### src/rtl/led_fade_if.sv
// ---------------------------------------------------------------------------
// led_fade_if
// Bundles the pattern/enable inputs and the LED drive/status outputs of the
// LED fade PWM stage.
//   led_in  [N_LED] : target on/off pattern from the pattern generator
//   enable          : 0 blanks every LED output
//   led_out [N_LED] : PWM drive toward the LED pins
//   busy            : some channel has not yet reached its target level
// master : the side that supplies the pattern (generator / testbench)
// slave  : the fade PWM stage itself
// ---------------------------------------------------------------------------
interface led_fade_if #(
    parameter int N_LED = 12
);
    logic [N_LED-1:0] led_in;
    logic             enable;
    logic [N_LED-1:0] led_out;
    logic             busy;

    modport master (
        output led_in,
        output enable,
        input  led_out,
        input  busy
    );

    modport slave (
        input  led_in,
        input  enable,
        output led_out,
        output busy
    );
endinterface

### src/rtl/led_fade_pwm.sv
// ---------------------------------------------------------------------------
// led_fade_pwm
// Output stage between the 12-LED pattern generator and the board LED pins.
// Every channel carries a brightness level that ramps toward full while its
// pattern bit is 1 and toward off while it is 0. The level sets the duty cycle
// of a free-running PWM, so pattern steps appear as smooth fades.
//
// Ports
//   clk        : 50 MHz board clock
//   rst        : synchronous, active-low reset
//   bus.led_in : target pattern (from a divided clock domain, treated as async)
//   bus.enable : 0 blanks all outputs; fading carries on internally
//   bus.led_out: registered PWM drive, one bit per LED
//   bus.busy   : registered, 1 while any brightness differs from its target
//
// Parameters
//   N_LED    : number of channels
//   PWM_BITS : PWM counter / brightness width, MAX = 2^PWM_BITS-1
//   FADE_DIV : clk cycles per fade tick (>= 2)
//   STEP     : brightness change per fade tick (1..MAX)
//
// Build option
//   LED_FADE_GAMMA_EN : when defined, duty = (bri*bri) >> PWM_BITS, a
//                       square-law perceptual curve. When undefined, duty is
//                       the brightness itself and no multiplier exists.
//                       In both cases a full-brightness channel is held
//                       constantly on.
// ---------------------------------------------------------------------------
module led_fade_pwm #(
    parameter int N_LED    = 12,
    parameter int PWM_BITS = 8,
    parameter int FADE_DIV = 195,
    parameter int STEP     = 8
) (
    input  logic     clk,
    input  logic     rst,
    led_fade_if.slave bus
);

    localparam int                  DIV_W    = (FADE_DIV > 2) ? $clog2(FADE_DIV) : 1;
    localparam logic [PWM_BITS-1:0] MAX_V    = {PWM_BITS{1'b1}};
    localparam logic [PWM_BITS-1:0] ZERO_V   = {PWM_BITS{1'b0}};
    localparam logic [PWM_BITS:0]   STEP_W   = (PWM_BITS+1)'(STEP);
    localparam logic [DIV_W-1:0]    DIV_LAST = DIV_W'(FADE_DIV - 1);

    // Saturating step up: the sum is formed one bit wider so it can never wrap.
    function automatic logic [PWM_BITS-1:0] sat_up(input logic [PWM_BITS-1:0] b);
        logic [PWM_BITS:0] s;
        s = {1'b0, b} + STEP_W;
        if (s > {1'b0, MAX_V}) begin
            return MAX_V;
        end else begin
            return s[PWM_BITS-1:0];
        end
    endfunction

    // Saturating step down: a borrow into the extra top bit means "below zero".
    function automatic logic [PWM_BITS-1:0] sat_dn(input logic [PWM_BITS-1:0] b);
        logic [PWM_BITS:0] d;
        d = {1'b0, b} - STEP_W;
        if (d[PWM_BITS]) begin
            return ZERO_V;
        end else begin
            return d[PWM_BITS-1:0];
        end
    endfunction

    logic [N_LED-1:0]    sync1_r;
    logic [N_LED-1:0]    tgt_r;
    logic [PWM_BITS-1:0] pwm_cnt_r;
    logic [DIV_W-1:0]    div_cnt_r;
    logic                tick_s;
    logic [PWM_BITS-1:0] bri_r     [N_LED];
    logic [PWM_BITS-1:0] bri_nxt_s [N_LED];
    logic [N_LED-1:0]    on_s;
    logic                busy_nxt_s;
    logic [N_LED-1:0]    led_out_r;
    logic                busy_r;

    assign bus.led_out = led_out_r;
    assign bus.busy    = busy_r;

    // Two-flop synchroniser for the pattern coming from the slower domain.
    always_ff @(posedge clk) begin
        if (!rst) begin
            sync1_r <= {N_LED{1'b0}};
            tgt_r   <= {N_LED{1'b0}};
        end else begin
            sync1_r <= bus.led_in;
            tgt_r   <= sync1_r;
        end
    end

    // Free-running PWM counter and fade-tick divider.
    always_ff @(posedge clk) begin
        if (!rst) begin
            pwm_cnt_r <= ZERO_V;
            div_cnt_r <= {DIV_W{1'b0}};
        end else begin
            pwm_cnt_r <= pwm_cnt_r + PWM_BITS'(1);
            if (tick_s) begin
                div_cnt_r <= {DIV_W{1'b0}};
            end else begin
                div_cnt_r <= div_cnt_r + DIV_W'(1);
            end
        end
    end

    // Fade tick: one cycle in every FADE_DIV, the last count of the divider.
    always_comb begin
        tick_s = (div_cnt_r == DIV_LAST);
    end

    // Next brightness per channel; it only moves on a tick, toward the target.
    always_comb begin
        for (int i = 0; i < N_LED; i++) begin
            bri_nxt_s[i] = bri_r[i];
            if (tick_s) begin
                if (tgt_r[i]) begin
                    bri_nxt_s[i] = sat_up(bri_r[i]);
                end else begin
                    bri_nxt_s[i] = sat_dn(bri_r[i]);
                end
            end else begin
                bri_nxt_s[i] = bri_r[i];
            end
        end
    end

    // Busy looks at the brightness being loaded this cycle, so it drops in
    // the same cycle the last channel lands on its target.
    always_comb begin
        busy_nxt_s = 1'b0;
        for (int i = 0; i < N_LED; i++) begin
            if (bri_nxt_s[i] != (tgt_r[i] ? MAX_V : ZERO_V)) begin
                busy_nxt_s = 1'b1;
            end else begin
                busy_nxt_s = busy_nxt_s;
            end
        end
    end

    // Brightness registers.
    always_ff @(posedge clk) begin
        if (!rst) begin
            for (int i = 0; i < N_LED; i++) begin
                bri_r[i] <= ZERO_V;
            end
        end else begin
            for (int i = 0; i < N_LED; i++) begin
                bri_r[i] <= bri_nxt_s[i];
            end
        end
    end

`ifdef LED_FADE_GAMMA_EN
    logic [2*PWM_BITS-1:0] duty_s [N_LED];

    // Square-law duty; the comparison stays at full product width so the
    // top half of the shifted product takes part in it.
    always_comb begin
        on_s = {N_LED{1'b0}};
        for (int i = 0; i < N_LED; i++) begin
            duty_s[i] = ({{PWM_BITS{1'b0}}, bri_r[i]} * {{PWM_BITS{1'b0}}, bri_r[i]}) >> PWM_BITS;
            on_s[i]   = (bri_r[i] == MAX_V) | (duty_s[i] > {{PWM_BITS{1'b0}}, pwm_cnt_r});
        end
    end
`else
    // Linear duty. Full brightness is forced on because duty > pwm_cnt
    // can never hold when pwm_cnt reaches MAX.
    always_comb begin
        on_s = {N_LED{1'b0}};
        for (int i = 0; i < N_LED; i++) begin
            on_s[i] = (bri_r[i] == MAX_V) | (bri_r[i] > pwm_cnt_r);
        end
    end
`endif

    // Registered outputs; enable only blanks the drive, nothing else.
    always_ff @(posedge clk) begin
        if (!rst) begin
            led_out_r <= {N_LED{1'b0}};
            busy_r    <= 1'b0;
        end else begin
            led_out_r <= {N_LED{bus.enable}} & on_s;
            busy_r    <= busy_nxt_s;
        end
    end

endmodule
### src/flat_wrapper.sv
// flat-port wrapper written by rule: the top's interface ports become plain ports
module led_fade_pwm_flat 
#(
    parameter int N_LED    = 12,
    parameter int PWM_BITS = 8,
    parameter int FADE_DIV = 195,
    parameter int STEP     = 8
)
  (clk, rst, bus_led_in, bus_enable, bus_led_out, bus_busy);
  led_fade_if #(.N_LED(N_LED)) bus_i ();
  input  logic clk;
  input  logic rst;
  input wire logic [$bits(bus_i.led_in)-1:0] bus_led_in;
  input wire logic [$bits(bus_i.enable)-1:0] bus_enable;
  output wire logic [$bits(bus_i.led_out)-1:0] bus_led_out;
  output wire logic [$bits(bus_i.busy)-1:0] bus_busy;
  assign bus_i.led_in = bus_led_in;
  assign bus_i.enable = bus_enable;
  assign bus_led_out = bus_i.led_out;
  assign bus_busy = bus_i.busy;
  led_fade_pwm #(.N_LED(N_LED), .PWM_BITS(PWM_BITS), .FADE_DIV(FADE_DIV), .STEP(STEP)) u_core (.clk(clk), .rst(rst), .bus(bus_i));
endmodule
### config.mk
export PLATFORM = ihp-sg13g2
export DESIGN_NAME = led_fade_pwm_flat
export DESIGN_NICKNAME = d
export VERILOG_FILES = /design/src/rtl/led_fade_if.sv /design/src/rtl/led_fade_pwm.sv /design/src/flat_wrapper.sv
export SDC_FILE = /design/constraint.sdc
export NUM_CORES = 1
export LEC_CHECK = 0
export ABC_CLOCK_PERIOD_IN_PS = 2000
export BUFFER_PORTS_ARGS = -buffer_cell sg13g2_buf_2
export CORE_MARGIN = 30
export CORE_UTILIZATION = 64
export CTS_CLUSTER_DIAMETER = 150
export DETAILED_ROUTE_END_ITERATION = 7
export GPL_ROUTABILITY_DRIVEN = 0
export PLACE_DENSITY = 0.89
export SYNTH_ARGS = -nofsm -noshare
export SYNTH_HDL_FRONTEND = slang
export SYNTH_SLANG_ARGS = --single-unit
### constraint.sdc
create_clock -name clk -period 2 [get_ports clk]
set_clock_uncertainty 0.05 [all_clocks]
set_input_delay 0.2 -clock clk [delete_from_list [all_inputs] [get_ports clk]]
set_output_delay 0.2 -clock clk [all_outputs]
set_load 0.01 [all_outputs]
## Word level (Yosys, flattened, before mapping)

Memories as Yosys holds them, arrays and structs flattened.
Cells that the tools add are included.

- RAM bits: 96
- Bits in registers: 53
- Bits in read-only memories: 0
- Input port bits: 15
- Memories: 1
- Output and inout port bits: 13
- Latch bits: 0
- Word-level logic and storage cells: 195

- Divide/modulo/power cells: 0
- Mux-type cells: 86
- Add/sub/neg operators: 26
- Bitwise logic cells: 26
- Equality and inequality tests: 25
- Shifts and indexed selects: 0
- $mul: 0
- Reduce and logical (&&, ||, !) cells: 1
- Magnitude comparators: 24

Memory list:

| memory | words | width | read ports | clocked after memory_dff | write ports | RTL line | source |
|---|---|---|---|---|---|---|---|
| u_core.bri_r | 12 | 8 | 12 | 0 | 12 | led_fade_pwm.sv:73 | `logic [PWM_BITS-1:0] bri_r [N_LED];` |

Operator list:

| kind | number |
|---|---|
| $mux W8 | 72 |
| $add A8 B4 Y9 const B | 12 |
| $gt A9 B8 Y1 const B | 12 |
| $sub A8 B4 Y9 const B | 12 |
| $eq A8 B8 Y1 const B | 13 |
| $gt A8 B8 Y1 | 12 |
| $ne A8 B8 Y1 | 12 |
| $or A1 B1 Y1 | 24 |
| $add A8 B1 Y8 const B | 2 |
| $mux W1 | 14 |
| $and A12 B12 Y12 | 1 |
| $reduce_or A2 Y1 | 1 |
| $not A1 Y1 | 1 |

## Logic depth before layout (Yosys ltp)

Gate-level depths: netlist (run 1).

- Word-level depth: 18
- Depth in mapped cells: 12
- Gate-level depth less buffers: 9

## Worst setup path before layout (run 1)

Ideal clock, no wire load.

- Path kind: register -> register
- Start: register u_core.div_cnt_r[1]
- End: register u_core.busy_r, in the netlist u_core.bus.busy
- Clock period less this slack: 1.594 ns
- Library setup time: 0.127 ns
- Setup slack: 0.406 ns
- Arrival time: 1.417 ns
- Path buffers: 3
- Required time: 1.823 ns
- Cell stages (with the launch flop): 13
- Cell sequence: dfrbpq_1 -> nor2b_2 -> nand4_1 -> buf_4 -> buf_8 -> buf_8 -> nor4_1 -> a21oi_1 -> nor4_1 -> a22oi_1 -> nand3b_1 -> nor4_2 -> a21oi_1

- Cells in the longest elaborated chain, start to end: 15
- Elaborated cells on any way between the ends: 37
- Classes of those cells: eq/ne: 13; mux: 24

RTL lines:

| item | RTL line | source |
|---|---|---|
| start, declared | led_fade_pwm.sv:71 | `logic [DIV_W-1:0] div_cnt_r;` |
| start signal, assigned | led_fade_pwm.sv:98 | `div_cnt_r <= {DIV_W{1'b0}};` |
| start signal, assigned | led_fade_pwm.sv:102 | `div_cnt_r <= {DIV_W{1'b0}};` |
| start signal, assigned | led_fade_pwm.sv:104 | `div_cnt_r <= div_cnt_r + DIV_W'(1);` |
| $eq A8 B8 Y1 * | led_fade_pwm.sv:111 | `tick_s = (div_cnt_r == DIV_LAST);` |
| $mux W8 | led_fade_pwm.sv:118 | `if (tick_s) begin` |
| $ne A8 B8 Y1 | led_fade_pwm.sv:135 | `if (bri_nxt_s[i] != (tgt_r[i] ? MAX_V : ZERO_V)) begin` |
| $mux W1 (11 in series) | led_fade_pwm.sv:135 |  |
| $mux W1 * | led_fade_pwm.sv:135 |  |
| end signal, assigned | led_fade_pwm.sv:186 | `busy_r <= busy_nxt_s;` |
| end, declared | led_fade_pwm.sv:78 | `logic busy_r;` |

Mark *: on every way between the ends. The rest lies on a longest branch, timed or not.
A chain may end at the register's enable or synchronous reset.

## Worst setup path in the final report (run 1)

- Start: register u_core.div_cnt_r[7]
- End: register u_core.busy_r, in the netlist u_core.bus.busy

Same word-level chain as after synthesis.

==> load_flow_metrics.sql, run 1 <==
INSERT INTO impl_metrics (metric_group, metric, value, unit) VALUES
('routing', 'vias_per_cell', '6.79', ''),
('synth', 'syn_area_per_cell', '13.2', 'sq um'),
('place', 'post-dp-hpwl', '31.5', 'mm'),
('floorplan', 'placement_rows', '46', ''),
('synth', 'netlist_top_cells_area', 'sg13g2_dfrbpq_1, sg13g2_o21ai_1, sg13g2_nor2_1', ''),
('global_routing', 'antenna_found_initial', '0', ''),
('worst_setup_path', 'crit_arrival', '2.24', 'ns'),
('sta', 'period_minus_slack', '2.05', 'ns'),
('floorplan', 'dieWidth', '237', 'microns'),
('routing', 'drt-initial-drc-count', '1135', ''),
('cts', 'htree_levels', '5', ''),
('power_and_ir_drop', 'p_per_area', '326', 'nW/um^2'),
('place', 'detailedPlace.worstSlack', '-0.205', 'ns'),
('synth', 'syn_area', '20000', 'sq um'),
('global_routing', 'grt_max_degree', '17', ''),
('sta', 'timing.max_slew.rel_slack', '84.7', '%'),
('synth', 'synth.ff_latch_count', '149', ''),
('worst_setup_path', 'critPathLaunch', 'u_core.div_cnt_r[7]', ''),
('outcome', 'run_status', 'complete, but fails checks', ''),
('synth', 'synth.distinct_cells', '34', ''),
('global_routing', 'grt_pass1_vias', '11090', ''),
('outcome', 'violations', 'fanout limit, setup timing', ''),
('floorplan', 'io_pins', '28', ''),
('cts', 'cts.root.buffer_cell', 'sg13g2_buf_8', ''),
('routing', 'dr_total_vias', '12391', ''),
('power_and_ir_drop', 'ir_worst_vdd', '12100', 'uV'),
('sta', 'period_share', '102', '%'),
('synth', 'synthCells', '1518', ''),
('worst_setup_path', 'rr_startpoint', 'u_core.div_cnt_r[7]', ''),
('routing', 'route.detailed.drc', '0', ''),
('cts', 'clock_transition_at_path_regs', '0.03', 'ns'),
('worst_setup_path', 'timing.reg2reg.worst_path_depth', '13', ''),
('sta', 'finalSetupViolations', '1', ''),
('synth', 'synth-warning-count', '1', ''),
('power_and_ir_drop', 'power', '7790', 'uW'),
('global_routing', 'grt_first_pass_wirelength', '69.8', 'mm'),
('sta', 'setup_total_negative_slack', '-0.0469', 'ns'),
('cts', 'clock_tree_from_tritoncts', 'built', ''),
('sta', 'slew_violations', '0', ''),
('cts', 'cts-root-to-sink-buffers', '3', ''),
('routing', 'route.antenna.remaining_nets', '0', ''),
('global_routing', 'grtUsagemetal4', '0.786', '%'),
('sta', 'fmaxAchievable', '489', 'MHz'),
('sta', 'fanout_violations', '1', ''),
('finish', 'number_of_nets_in_the_final_layout', '1831', ''),
('global_routing', 'gr-usage-metal3', '15.2', '%'),
('power_and_ir_drop', 'p_leak', '0.595', 'uW'),
('place', 'dp_cells', '1718', ''),
('sta', 'setup_ws', '-0.0469', 'ns'),
('cts', 'tritoncts_num_sinks', '149', ''),
('worst_setup_path', 'critical_path.endpoint', 'u_core.bus.busy', ''),
('place', 'portBuffers', '27', ''),
('routing', 'metal4_length', '5.39', 'mm'),
('sta', 'report.final.hold_viol_count', '0', ''),
('global_routing', 'global_route_congestion_overflow_total', '0', ''),
('finish', 'fin_area', '23900', 'sq um'),
('finish', 'synthToLayoutAreaGrowth', '19.8', '%'),
('worst_hold_path', 'hold_path_class', 'input pin to flip-flop', ''),
('worst_setup_path', 'worst-r2r-setup-slack', '-0.05', 'ns'),
('sta', 'actual_slew_at_the_worst_max_slew_pin', '0.383', 'ns'),
('worst_setup_path', 'critPathKind', 'flip-flop to flip-flop', ''),
('finish', 'final_layout_size_suffix_gt1_share', '8.22', '%'),
('synth', 'share_of_the_yosys_chip_area_belonging_to_registers', '36.5', '%'),
('routing', 'postRouteWirelength', '45.1', 'mm'),
('synth', 'post-synth-top-area-cell', 'sg13g2_dfrbpq_1', ''),
('worst_setup_path', 'rr_endpoint', 'u_core.bus.busy', ''),
('global_routing', 'groute.layer.metal2.usage', '26.6', '%'),
('worst_setup_path', 'required_time_worst_endpoint', '2.20', 'ns'),
('finish', 'antenna-diode-count', '0', ''),
('worst_setup_path', 'cp-end-kind', 'flip-flop', ''),
('floorplan', 'die-height', '237', 'microns');
==> worst min path at each step <==
stage / cells after the start / to / slack (ns) / startpoint
finish: 3 / u_core.bus.led_out[1] / 0.13 / bus_enable
global route: 3 / u_core.bus.led_out[1] / 0.11 / bus_enable
CTS: 3 / u_core.bus.led_out[1] / 0.11 / bus_enable
detailed placement: 1 / u_core.tgt_r[11] / 0.20 / u_core.sync1_r[11]
global placement: 1 / u_core.tgt_r[8] / 0.20 / u_core.sync1_r[8]
floorplan: 1 / u_core.tgt_r[0] / 0.20 / u_core.sync1_r[0]
==> cell type report <==
cell class                 instances  area (sq um)
clock buffer                      49          1500
timing repair buffer             270          2710
clock inverter                    11          59.9
multi-input combinational       1117         10800
sequential                       149          7310
fill                            1226          6710
tie                              149          1080
inverter                          80           435
==> repair_timing <==
action                     CTS  global route
pin swaps                   18            38
hold endpoints to repair    12             0
setup endpoints to repair    1             2
hold buffers                14             0
gates resized for setup     22            44
setup buffers               21            17
==> stage by stage <==
stage / util [%] / hold slack (ns)
after CTS: 76.6 / 0.109
final: 78.1 / 0.135
after global placement: 69.8 / 0.200
after detailed placement: 69.8 / 0.203
after floorplan: - / 0.199
after global routing: 78.1 / 0.114
==> sequential cells by signal, summed over array words and instances (netlist names) <==
register / count
u_core.bri_r: 96
u_core.bus.led_out: 12
u_core.sync1_r: 12
u_core.tgt_r: 12
u_core.div_cnt_r: 8
u_core.pwm_cnt_r: 8
u_core.bus.busy: 1
==> cell families (layout without fill, tap and decap cells) <==
family	after synthesis	count (layout)	share of synthesized area (%)
DFF	149	149	36.5
muxes	7	7	0.636
xor gates and xnor gates	25	25	1.82
buffers and inverters	251	410	9.80
other	1	149	0.0363
AOI/OAI and AO/OA	418	418	21.2
and+or+nand+nor	667	667	30.0
==> where the power goes <==
group / internal (uW) / switching [uW] / total (uW)
Combinational: 87.2 / 158 / 245
Clock: 2390 / 1070 / 3460
Sequential: 4070 / 18.6 / 4090
Total: 6550 / 1250 / 7790
==> worst max-delay path, cell delays in order (launching register included) <==
cell and delay (ns):
sg13g2_dfrbpq_2 0.19, sg13g2_and2_1 0.10, sg13g2_nand4_1 0.15, sg13g2_buf_8 0.13, sg13g2_buf_16 0.08, sg13g2_buf_16 0.07
sg13g2_buf_16 0.07, sg13g2_o21ai_1 0.17, sg13g2_a22oi_1 0.13, sg13g2_nor4_2 0.11, sg13g2_a22oi_1 0.18, sg13g2_nand3b_1 0.22
sg13g2_nor4_2 0.17, sg13g2_a21oi_1 0.09
==> per-layer routing <==
| metal | share of wire [%] | up-vias |
|---|---|---|
| Metal1 | - | 5880 |
| Metal2 | 47 | 5502 |
| Metal3 | 41 | 981 |
| Metal4 | 12 | 28 |
| Metal5 | 0.31 | - |
==> cells in the final DEF (no fill, tap or decap), drive strengths merged, types with 18 or more instances in the layout <==
master,instances
nand2,131
nor2b,32
nor4,42
nor2,159
o21ai,173
dfrbpq,149
nand3,57
a21o,18
a221oi,53
a21oi,124
nand4,34
a22oi,50
nand2b,26
tiehi,149
inv,91
and2,61
nor3,54
or2,23
xnor2,18
buf,305
Note: power is estimated with default switching activity, not from simulation.
==> run 2: changes to the inputs <==
CTS_BUF_LIST = sg13g2_buf_16   (was unset)
GPL_ROUTABILITY_DRIVEN = unset   (was 0)
PLACE_DENSITY = 0.92   (was 0.89)
==> run 2 against run 1 <==
The run still ends with fanout limit, setup timing unresolved. Sequential cell count is the same. Total power grew 18%. Largest power group is now clock. Register-to-register slack gained 0.04 ns. First-iteration DRC count grew 5.5%. Maximum frequency grew 1.8%.
==> load_flow_metrics.sql, run 2 (same netlist as run 1, synthesis figures left out) <==
INSERT INTO impl_metrics (metric_group, metric, value, unit) VALUES
('outcome', 'run_status', 'complete, but fails checks', ''),
('outcome', 'violations', 'fanout limit, setup timing', ''),
('routing', 'route.metal3.wl', '18.6', 'mm'),
('worst_setup_path', 'required_time_worst_endpoint', '2.10', 'ns'),
('worst_setup_path', 'crit_arrival', '2.11', 'ns'),
('floorplan', 'die-height', '237', 'microns'),
('sta', 'setup_total_negative_slack', '-0.0106', 'ns'),
('floorplan', 'taps', '0', ''),
('routing', 'vias_per_cell', '6.92', ''),
('cts', 'htree_levels', '5', ''),
('power_and_ir_drop', 'p_leak', '0.596', 'uW'),
('routing', 'route.antenna.remaining_nets', '0', ''),
('worst_setup_path', 'critPathKind', 'flip-flop to flip-flop', ''),
('run', 'maxCapViolCount', '0', ''),
('routing', 'detail_route.wirelength.metal2', '21.9', 'mm'),
('finish', 'antenna-diode-count', '0', ''),
('routing', 'route.detailed.wl_per_inst', '26.0', 'microns'),
('sta', 'report.final.hold_viol_count', '0', ''),
('finish', 'layout_common_cells', 'sg13g2_o21ai_1, sg13g2_buf_1, sg13g2_nor2_1', ''),
('finish', 'final_layout_size_suffix_gt1_share', '8.33', '%'),
('finish', 'post-route-util', '78.8', '%'),
('floorplan', 'coreArea', '30600', 'sq um'),
('routing', 'drt_first_pass_iters', '5', ''),
('power_and_ir_drop', 'power.share.sequential', '44.7', '%'),
('power_and_ir_drop', 'comb_power_share', '2.6', '%'),
('finish', 'largest_register_ffs', '96', ''),
('worst_setup_path', 'worst_setup_path_start_kind', 'flip-flop', ''),
('cts', 'cts-buffers-inserted', '49', ''),
('routing', 'route.detailed.drc', '0', ''),
('floorplan', 'start_util', '65.2', '%'),
('place', 'post-dp-hpwl', '31.4', 'mm'),
('floorplan', 'io_pins', '28', ''),
('sta', 'period_minus_slack', '2.01', 'ns'),
('routing', 'dr_total_vias', '12447', ''),
('routing', 'metal4_length', '6.20', 'mm'),
('floorplan', 'placement_rows', '46', ''),
('power_and_ir_drop', 'power.share.clock', '52.7', '%'),
('power_and_ir_drop', 'power.switching_fraction', '15.9', '%'),
('power_and_ir_drop', 'cellInternalPower', '7720', 'uW'),
('sta', 'timing.max_slew.rel_slack', '80.2', '%'),
('finish', 'fin_area', '24100', 'sq um'),
('cts', 'cts-root-to-sink-buffers', '3', ''),
('sta', 'actual_slew_at_the_worst_max_slew_pin', '0.496', 'ns'),
('sta', 'fanout_violations', '1', ''),
('place', 'portBuffers', '27', ''),
('global_routing', 'grt_max_degree', '17', ''),
('place', 'gp_congestion', '0.503', ''),
('global_routing', 'grt_pass1_vias', '11261', ''),
('sta', 'slew_violations', '0', ''),
('global_routing', 'antenna_found_initial', '0', ''),
('cts', 'clk_latency', '0.29', 'ns'),
('cts', 'clock_transition_at_path_regs', '0.02', 'ns'),
('sta', 'hold-worst-slack', '0.0755', 'ns'),
('floorplan', 'dieWidth', '237', 'microns'),
('finish', 'n_fill_cell', '1175', ''),
('sta', 'rsz0062_at_grt', 'true', ''),
('cts', 'clock_tree_from_tritoncts', 'built', ''),
('global_routing', 'grt_first_pass_wirelength', '72.0', 'mm'),
('finish', 'mostFrequentLayoutCell', 'sg13g2_o21ai_1', ''),
('power_and_ir_drop', 'sw_power', '1460', 'uW'),
('finish', 'registers.top_by_ff_count', 'u_core.bri_r', ''),
('worst_hold_path', 'hold_path_class', 'input pin to flip-flop', ''),
('cts', 'tritoncts_num_sinks', '149', ''),
('power_and_ir_drop', 'p_per_area', '380', 'nW/um^2'),
('routing', 'postRouteWirelength', '46.8', 'mm'),
('sta', 'fmaxAchievable', '497', 'MHz'),
('floorplan', 'dieArea', '56000', 'sq um'),
('finish', 'number_of_nets_in_the_final_layout', '1806', ''),
('worst_setup_path', 'cp-end-kind', 'flip-flop', ''),
('sta', 'setup_ws', '-0.0106', 'ns'),
('cts', 'cts.root.buffer_cell', 'sg13g2_buf_16', ''),
('finish', 'synthToLayoutAreaGrowth', '20.9', '%'),
('sta', 'finalSetupViolations', '1', ''),
('power_and_ir_drop', 'ir_worst_vdd', '10400', 'uV'),
('place', 'placed_area', '21200', 'sq um'),
('routing', 'drt-initial-drc-count', '1197', ''),
('worst_setup_path', 'worst-path-max-fanout', '7', ''),
('sta', 'period_share', '101', '%'),
('global_routing', 'global_route_congestion_overflow_total', '0', ''),
('global_routing', 'grt_util_all_layers', '10.6', '%');
## run 2: per-layer routing
| layer | vias to the layer above | track usage [%] | part of all wire, % |
|---|---|---|---|
| Metal2 | 5510 | 28.0 | 47 |
| Metal3 | 1085 | 15.1 | 40 |
| Metal5 | - | 0 | 0.24 |
| Metal4 | 27 | 1.07 | 13 |
| Metal1 | 5825 | - | - |
## run 2: path summary, 6_finish.rpt
check	to	cells past startpoint	slack [ns]	startpoint
max	u_core.bus.busy	11	-0.01	u_core.div_cnt_r[6]
min	u_core.sync1_r[2]	2	0.08	rst
max reg2reg	u_core.bus.busy	11	-0.01	u_core.div_cnt_r[6]
min reg2reg	u_core.tgt_r[11]	1	0.21	u_core.sync1_r[11]
## run 2: layout make-up
cell class | instances | area (sq um) | share of cell area (%)
clock buffers | 49 | 2220 | 9.21
clock inverters | 11 | 59.9 | 0.248
inverters | 80 | 435 | 1.80
multi-input cells | 1117 | 10800 | 44.8
flip-flops and latches | 149 | 7310 | 30.3
tie cells | 149 | 1080 | 4.48
repair buffers | 245 | 2210 | 9.15
## run 2: power by group through the flow
stage               logic (uW)  registers, uW  clock network [uW]
detailed placement         209           4130                   0
CTS                        228           4100                4850
finish                     242           4100                4840
global placement           203           4130                   0
floorplan                  153           4110                   0
global route               267           4100                4980
## run 2: through the flow
step	worst slack, ns	cells	power (uW)
after floorplan	0.406	1666	4270
after global placement	0.0732	1703	4330
after detailed placement	0.0259	1703	4340
after CTS	0.00896	1776	9180
after global routing	-0.132	1800	9350
final	-0.0106	1800	9190
## run 2: worst max-delay path, cell delays in order (launching register included)
cell,delay (ns)
sg13g2_dfrbpq_1,0.20
sg13g2_and2_1,0.12
sg13g2_nand4_1,0.16
sg13g2_buf_4,0.16
sg13g2_buf_1,0.11
sg13g2_o21ai_1,0.18
sg13g2_nand4_1,0.15
sg13g2_or4_1,0.20
sg13g2_a22oi_1,0.13
sg13g2_nand3b_1,0.18
sg13g2_nor4_2,0.16
sg13g2_a21oi_1,0.09
## run 2: repair_timing
item | in CTS | in global routing
setup endpoints to repair | 1 | 1
pin swaps | 5 | 36
setup buffers | 1 | 25
hold buffers | 12 | 0
endpoints found under the hold margin | 12 | 0
gates resized for setup | 5 | 37
==> run 3: changes to the inputs <==
CORE_MARGIN = 20   (was 30)
==> run 3 against run 2 <==
The run ends with fanout limit unresolved. Via count is 1.7% lower. Sequential cell count stayed put. Critical path depth is 1 higher. Clock power hardly changed. Critical path type unchanged.
==> load_flow_metrics.sql, run 3 (same netlist as run 1, synthesis figures left out) <==
INSERT INTO impl_metrics (metric_group, metric, value, unit) VALUES
('place', 'detailedPlace.worstSlack', '0.0132', 'ns'),
('worst_setup_path', 'rr_startpoint', 'u_core.div_cnt_r[1]', ''),
('floorplan', 'taps', '0', ''),
('global_routing', 'global_route_congestion_overflow_total', '0', ''),
('worst_hold_path', 'hold_path_class', 'input pin to flip-flop', ''),
('finish', 'number_of_nets_in_the_final_layout', '1783', ''),
('sta', 'rsz0062_at_grt', 'true', ''),
('global_routing', 'grt_pass1_vias', '11055', ''),
('floorplan', 'io_pins', '28', ''),
('floorplan', 'dieArea', '46900', 'sq um'),
('sta', 'setup_total_negative_slack', '0', 'ns'),
('power_and_ir_drop', 'ir_worst_vdd', '11400', 'uV'),
('sta', 'hold-worst-slack', '0.0261', 'ns'),
('sta', 'setup_ws', '0.00595', 'ns'),
('routing', 'route.detailed.wl_per_inst', '25.2', 'microns'),
('sta', 'period_minus_slack', '1.99', 'ns'),
('routing', 'vias_per_cell', '6.89', ''),
('floorplan', 'dieWidth', '217', 'microns'),
('outcome', 'violations', 'fanout limit', ''),
('finish', 'largest_register_ffs', '96', ''),
('routing', 'dr_total_vias', '12241', ''),
('worst_setup_path', 'crit_buf_inv', '3', ''),
('routing', 'metal4_length', '5.44', 'mm'),
('routing', 'postRouteWirelength', '44.8', 'mm'),
('sta', 'fmaxAchievable', '501', 'MHz'),
('worst_setup_path', 'timing.critical_path.cells', 'nor2b_2, nand4_1, buf_8, buf_8, o21ai_1, a22oi_1, buf_1, or4_1, a22oi_1, nand3b_1, nor4_2, a21oi_1', ''),
('worst_setup_path', 'rr_endpoint', 'u_core.bus.busy', ''),
('worst_setup_path', 'critical_path.endpoint', 'u_core.bus.busy', ''),
('cts', 'htree_levels', '5', ''),
('sta', 'period_share', '99.7', '%'),
('floorplan', 'placement_rows', '46', ''),
('cts', 'clock_tree_from_tritoncts', 'built', ''),
('worst_setup_path', 'cp-end-kind', 'flip-flop', ''),
('sta', 'report.final.hold_viol_count', '0', ''),
('worst_setup_path', 'critical_path_s_top_delay_family', 'simple AND/OR/NAND/NOR gates', ''),
('worst_setup_path', 'critPathLaunch', 'u_core.div_cnt_r[1]', ''),
('cts', 'tritoncts_num_sinks', '149', ''),
('place', 'gp_congestion', '0.492', ''),
('sta', 'fanout_violations', '1', ''),
('sta', 'finalSetupViolations', '0', ''),
('power_and_ir_drop', 'p_leak', '0.603', 'uW'),
('global_routing', 'grt_util_all_layers', '12.3', '%'),
('worst_hold_path', 'hold_start', 'bus_led_in[7]', ''),
('finish', 'layout_common_cells', 'sg13g2_o21ai_1, sg13g2_buf_1, sg13g2_nor2_1', ''),
('worst_setup_path', 'critPathKind', 'flip-flop to flip-flop', ''),
('worst_setup_path', 'crit_arrival', '2.11', 'ns'),
('finish', 'registers.top_by_ff_count', 'u_core.bri_r', ''),
('worst_setup_path', 'worst-path-max-fanout', '8', ''),
('routing', 'drt_first_pass_iters', '5', ''),
('cts', 'clock_transition_at_path_regs', '0.02', 'ns'),
('place', 'portBuffers', '27', ''),
('floorplan', 'coreArea', '30600', 'sq um'),
('routing', 'detail_route.wirelength.metal2', '21.2', 'mm'),
('worst_setup_path', 'worst_setup_path_start_kind', 'flip-flop', ''),
('worst_setup_path', 'timing.reg2reg.worst_path_depth', '12', ''),
('run', 'maxCapViolCount', '0', ''),
('worst_setup_path', 'worstSetupPathDepth', '12', ''),
('routing', 'route.antenna.remaining_nets', '0', ''),
('global_routing', 'grt_max_degree', '17', ''),
('global_routing', 'grt_first_pass_wirelength', '70.8', 'mm'),
('finish', 'synthToLayoutAreaGrowth', '19.1', '%'),
('routing', 'route.metal3.wl', '18.0', 'mm'),
('cts', 'cts-buffers-inserted', '49', ''),
('cts', 'cts-root-to-sink-buffers', '3', ''),
('floorplan', 'die-height', '217', 'microns'),
('sta', 'actual_slew_at_the_worst_max_slew_pin', '0.450', 'ns'),
('routing', 'drt-initial-drc-count', '1357', ''),
('sta', 'slew_violations', '0', ''),
('worst_setup_path', 'worst-r2r-setup-slack', '0.006', 'ns'),
('finish', 'mostFrequentLayoutCell', 'sg13g2_o21ai_1', ''),
('sta', 'timing.max_slew.rel_slack', '82.1', '%'),
('worst_setup_path', 'crit_path_top_delay_cell', 'sg13g2_or4_1', ''),
('outcome', 'run_status', 'complete, but fails checks', ''),
('routing', 'route.detailed.drc', '0', ''),
('floorplan', 'start_util', '65.2', '%'),
('cts', 'cts.root.buffer_cell', 'sg13g2_buf_16', ''),
('global_routing', 'antenna_found_initial', '0', ''),
('worst_setup_path', 'required_time_worst_endpoint', '2.11', 'ns'),
('worst_setup_path', 'critPathMaxStageDelay', '0.21', 'ns'),
('power_and_ir_drop', 'p_per_area', '385', 'nW/um^2'),
('finish', 'final_layout_size_suffix_gt1_share', '7.26', '%'),
('place', 'post-dp-hpwl', '31.4', 'mm'),
('finish', 'antenna-diode-count', '0', ''),
('cts', 'clk_latency', '0.30', 'ns');
## run 3: cell types whose count changed in the layout (fill, tap and decap cells not counted), moves of 4 or more
cell	previous run	this run
sg13g2_buf_1	167	157
sg13g2_nor4_2	12	7
sg13g2_nor3_2	6	2
sg13g2_nor3_1	48	52
sg13g2_buf_2	52	45
sg13g2_dlygate4sd3_1	12	7
sg13g2_nor4_1	30	35
## run 3: power by group
group	internal, uW	switching (uW)
logic	76.3	153
registers	4080	23.2
clock network	3560	1260
total	7720	1430
## run 3: cell type report
type	instances	area [sq um]
Clock inverter	11	59.9
Multi-Input combinational cell	1117	10700
Fill cell	1247	6830
Timing Repair Buffer	222	1960
Inverter	80	435
Sequential cell	149	7310
Clock buffer	49	2220
Tie cell	149	1080
## run 3: layer usage
| metal | vias up | global-route usage (%) | share of wire (%) |
|---|---|---|---|
| Metal4 | 30 | 1.14 | 12 |
| Metal1 | 5785 | - | - |
| Metal2 | 5456 | 32.5 | 47 |
| Metal5 | - | 0.0880 | 0.57 |
| Metal3 | 970 | 17.5 | 40 |
## run 3: worst min path at each step
stage | to | cells past startpoint
2_1_floorplan | u_core.tgt_r[0] | 1
3_3_place_gp | u_core.tgt_r[6] | 1
3_5_place_dp | u_core.tgt_r[11] | 1
4_1_cts | u_core.sync1_r[4] | 2
5_1_grt | u_core.sync1_r[0] | 2
6_report | u_core.sync1_r[7] | 2
## run 3: per-stage QoR
stage               util, %  power [uW]  std cells  area [sq um]
floorplan                 -        4270       1666         21000
global placement       69.2        4330       1696         21200
detailed placement     69.2        4340       1696         21200
CTS                    76.9        9150       1762         23600
global route           77.7        9350       1777         23800
finish                 77.7        9150       1777         23800
## run 3: timing repair
action	in CTS	in global routing
setup endpoints to repair	1	1
pin swaps	6	23
endpoints found under the hold margin	4	3
setup buffers	2	13
hold buffers	4	3
gates resized for setup	2	22
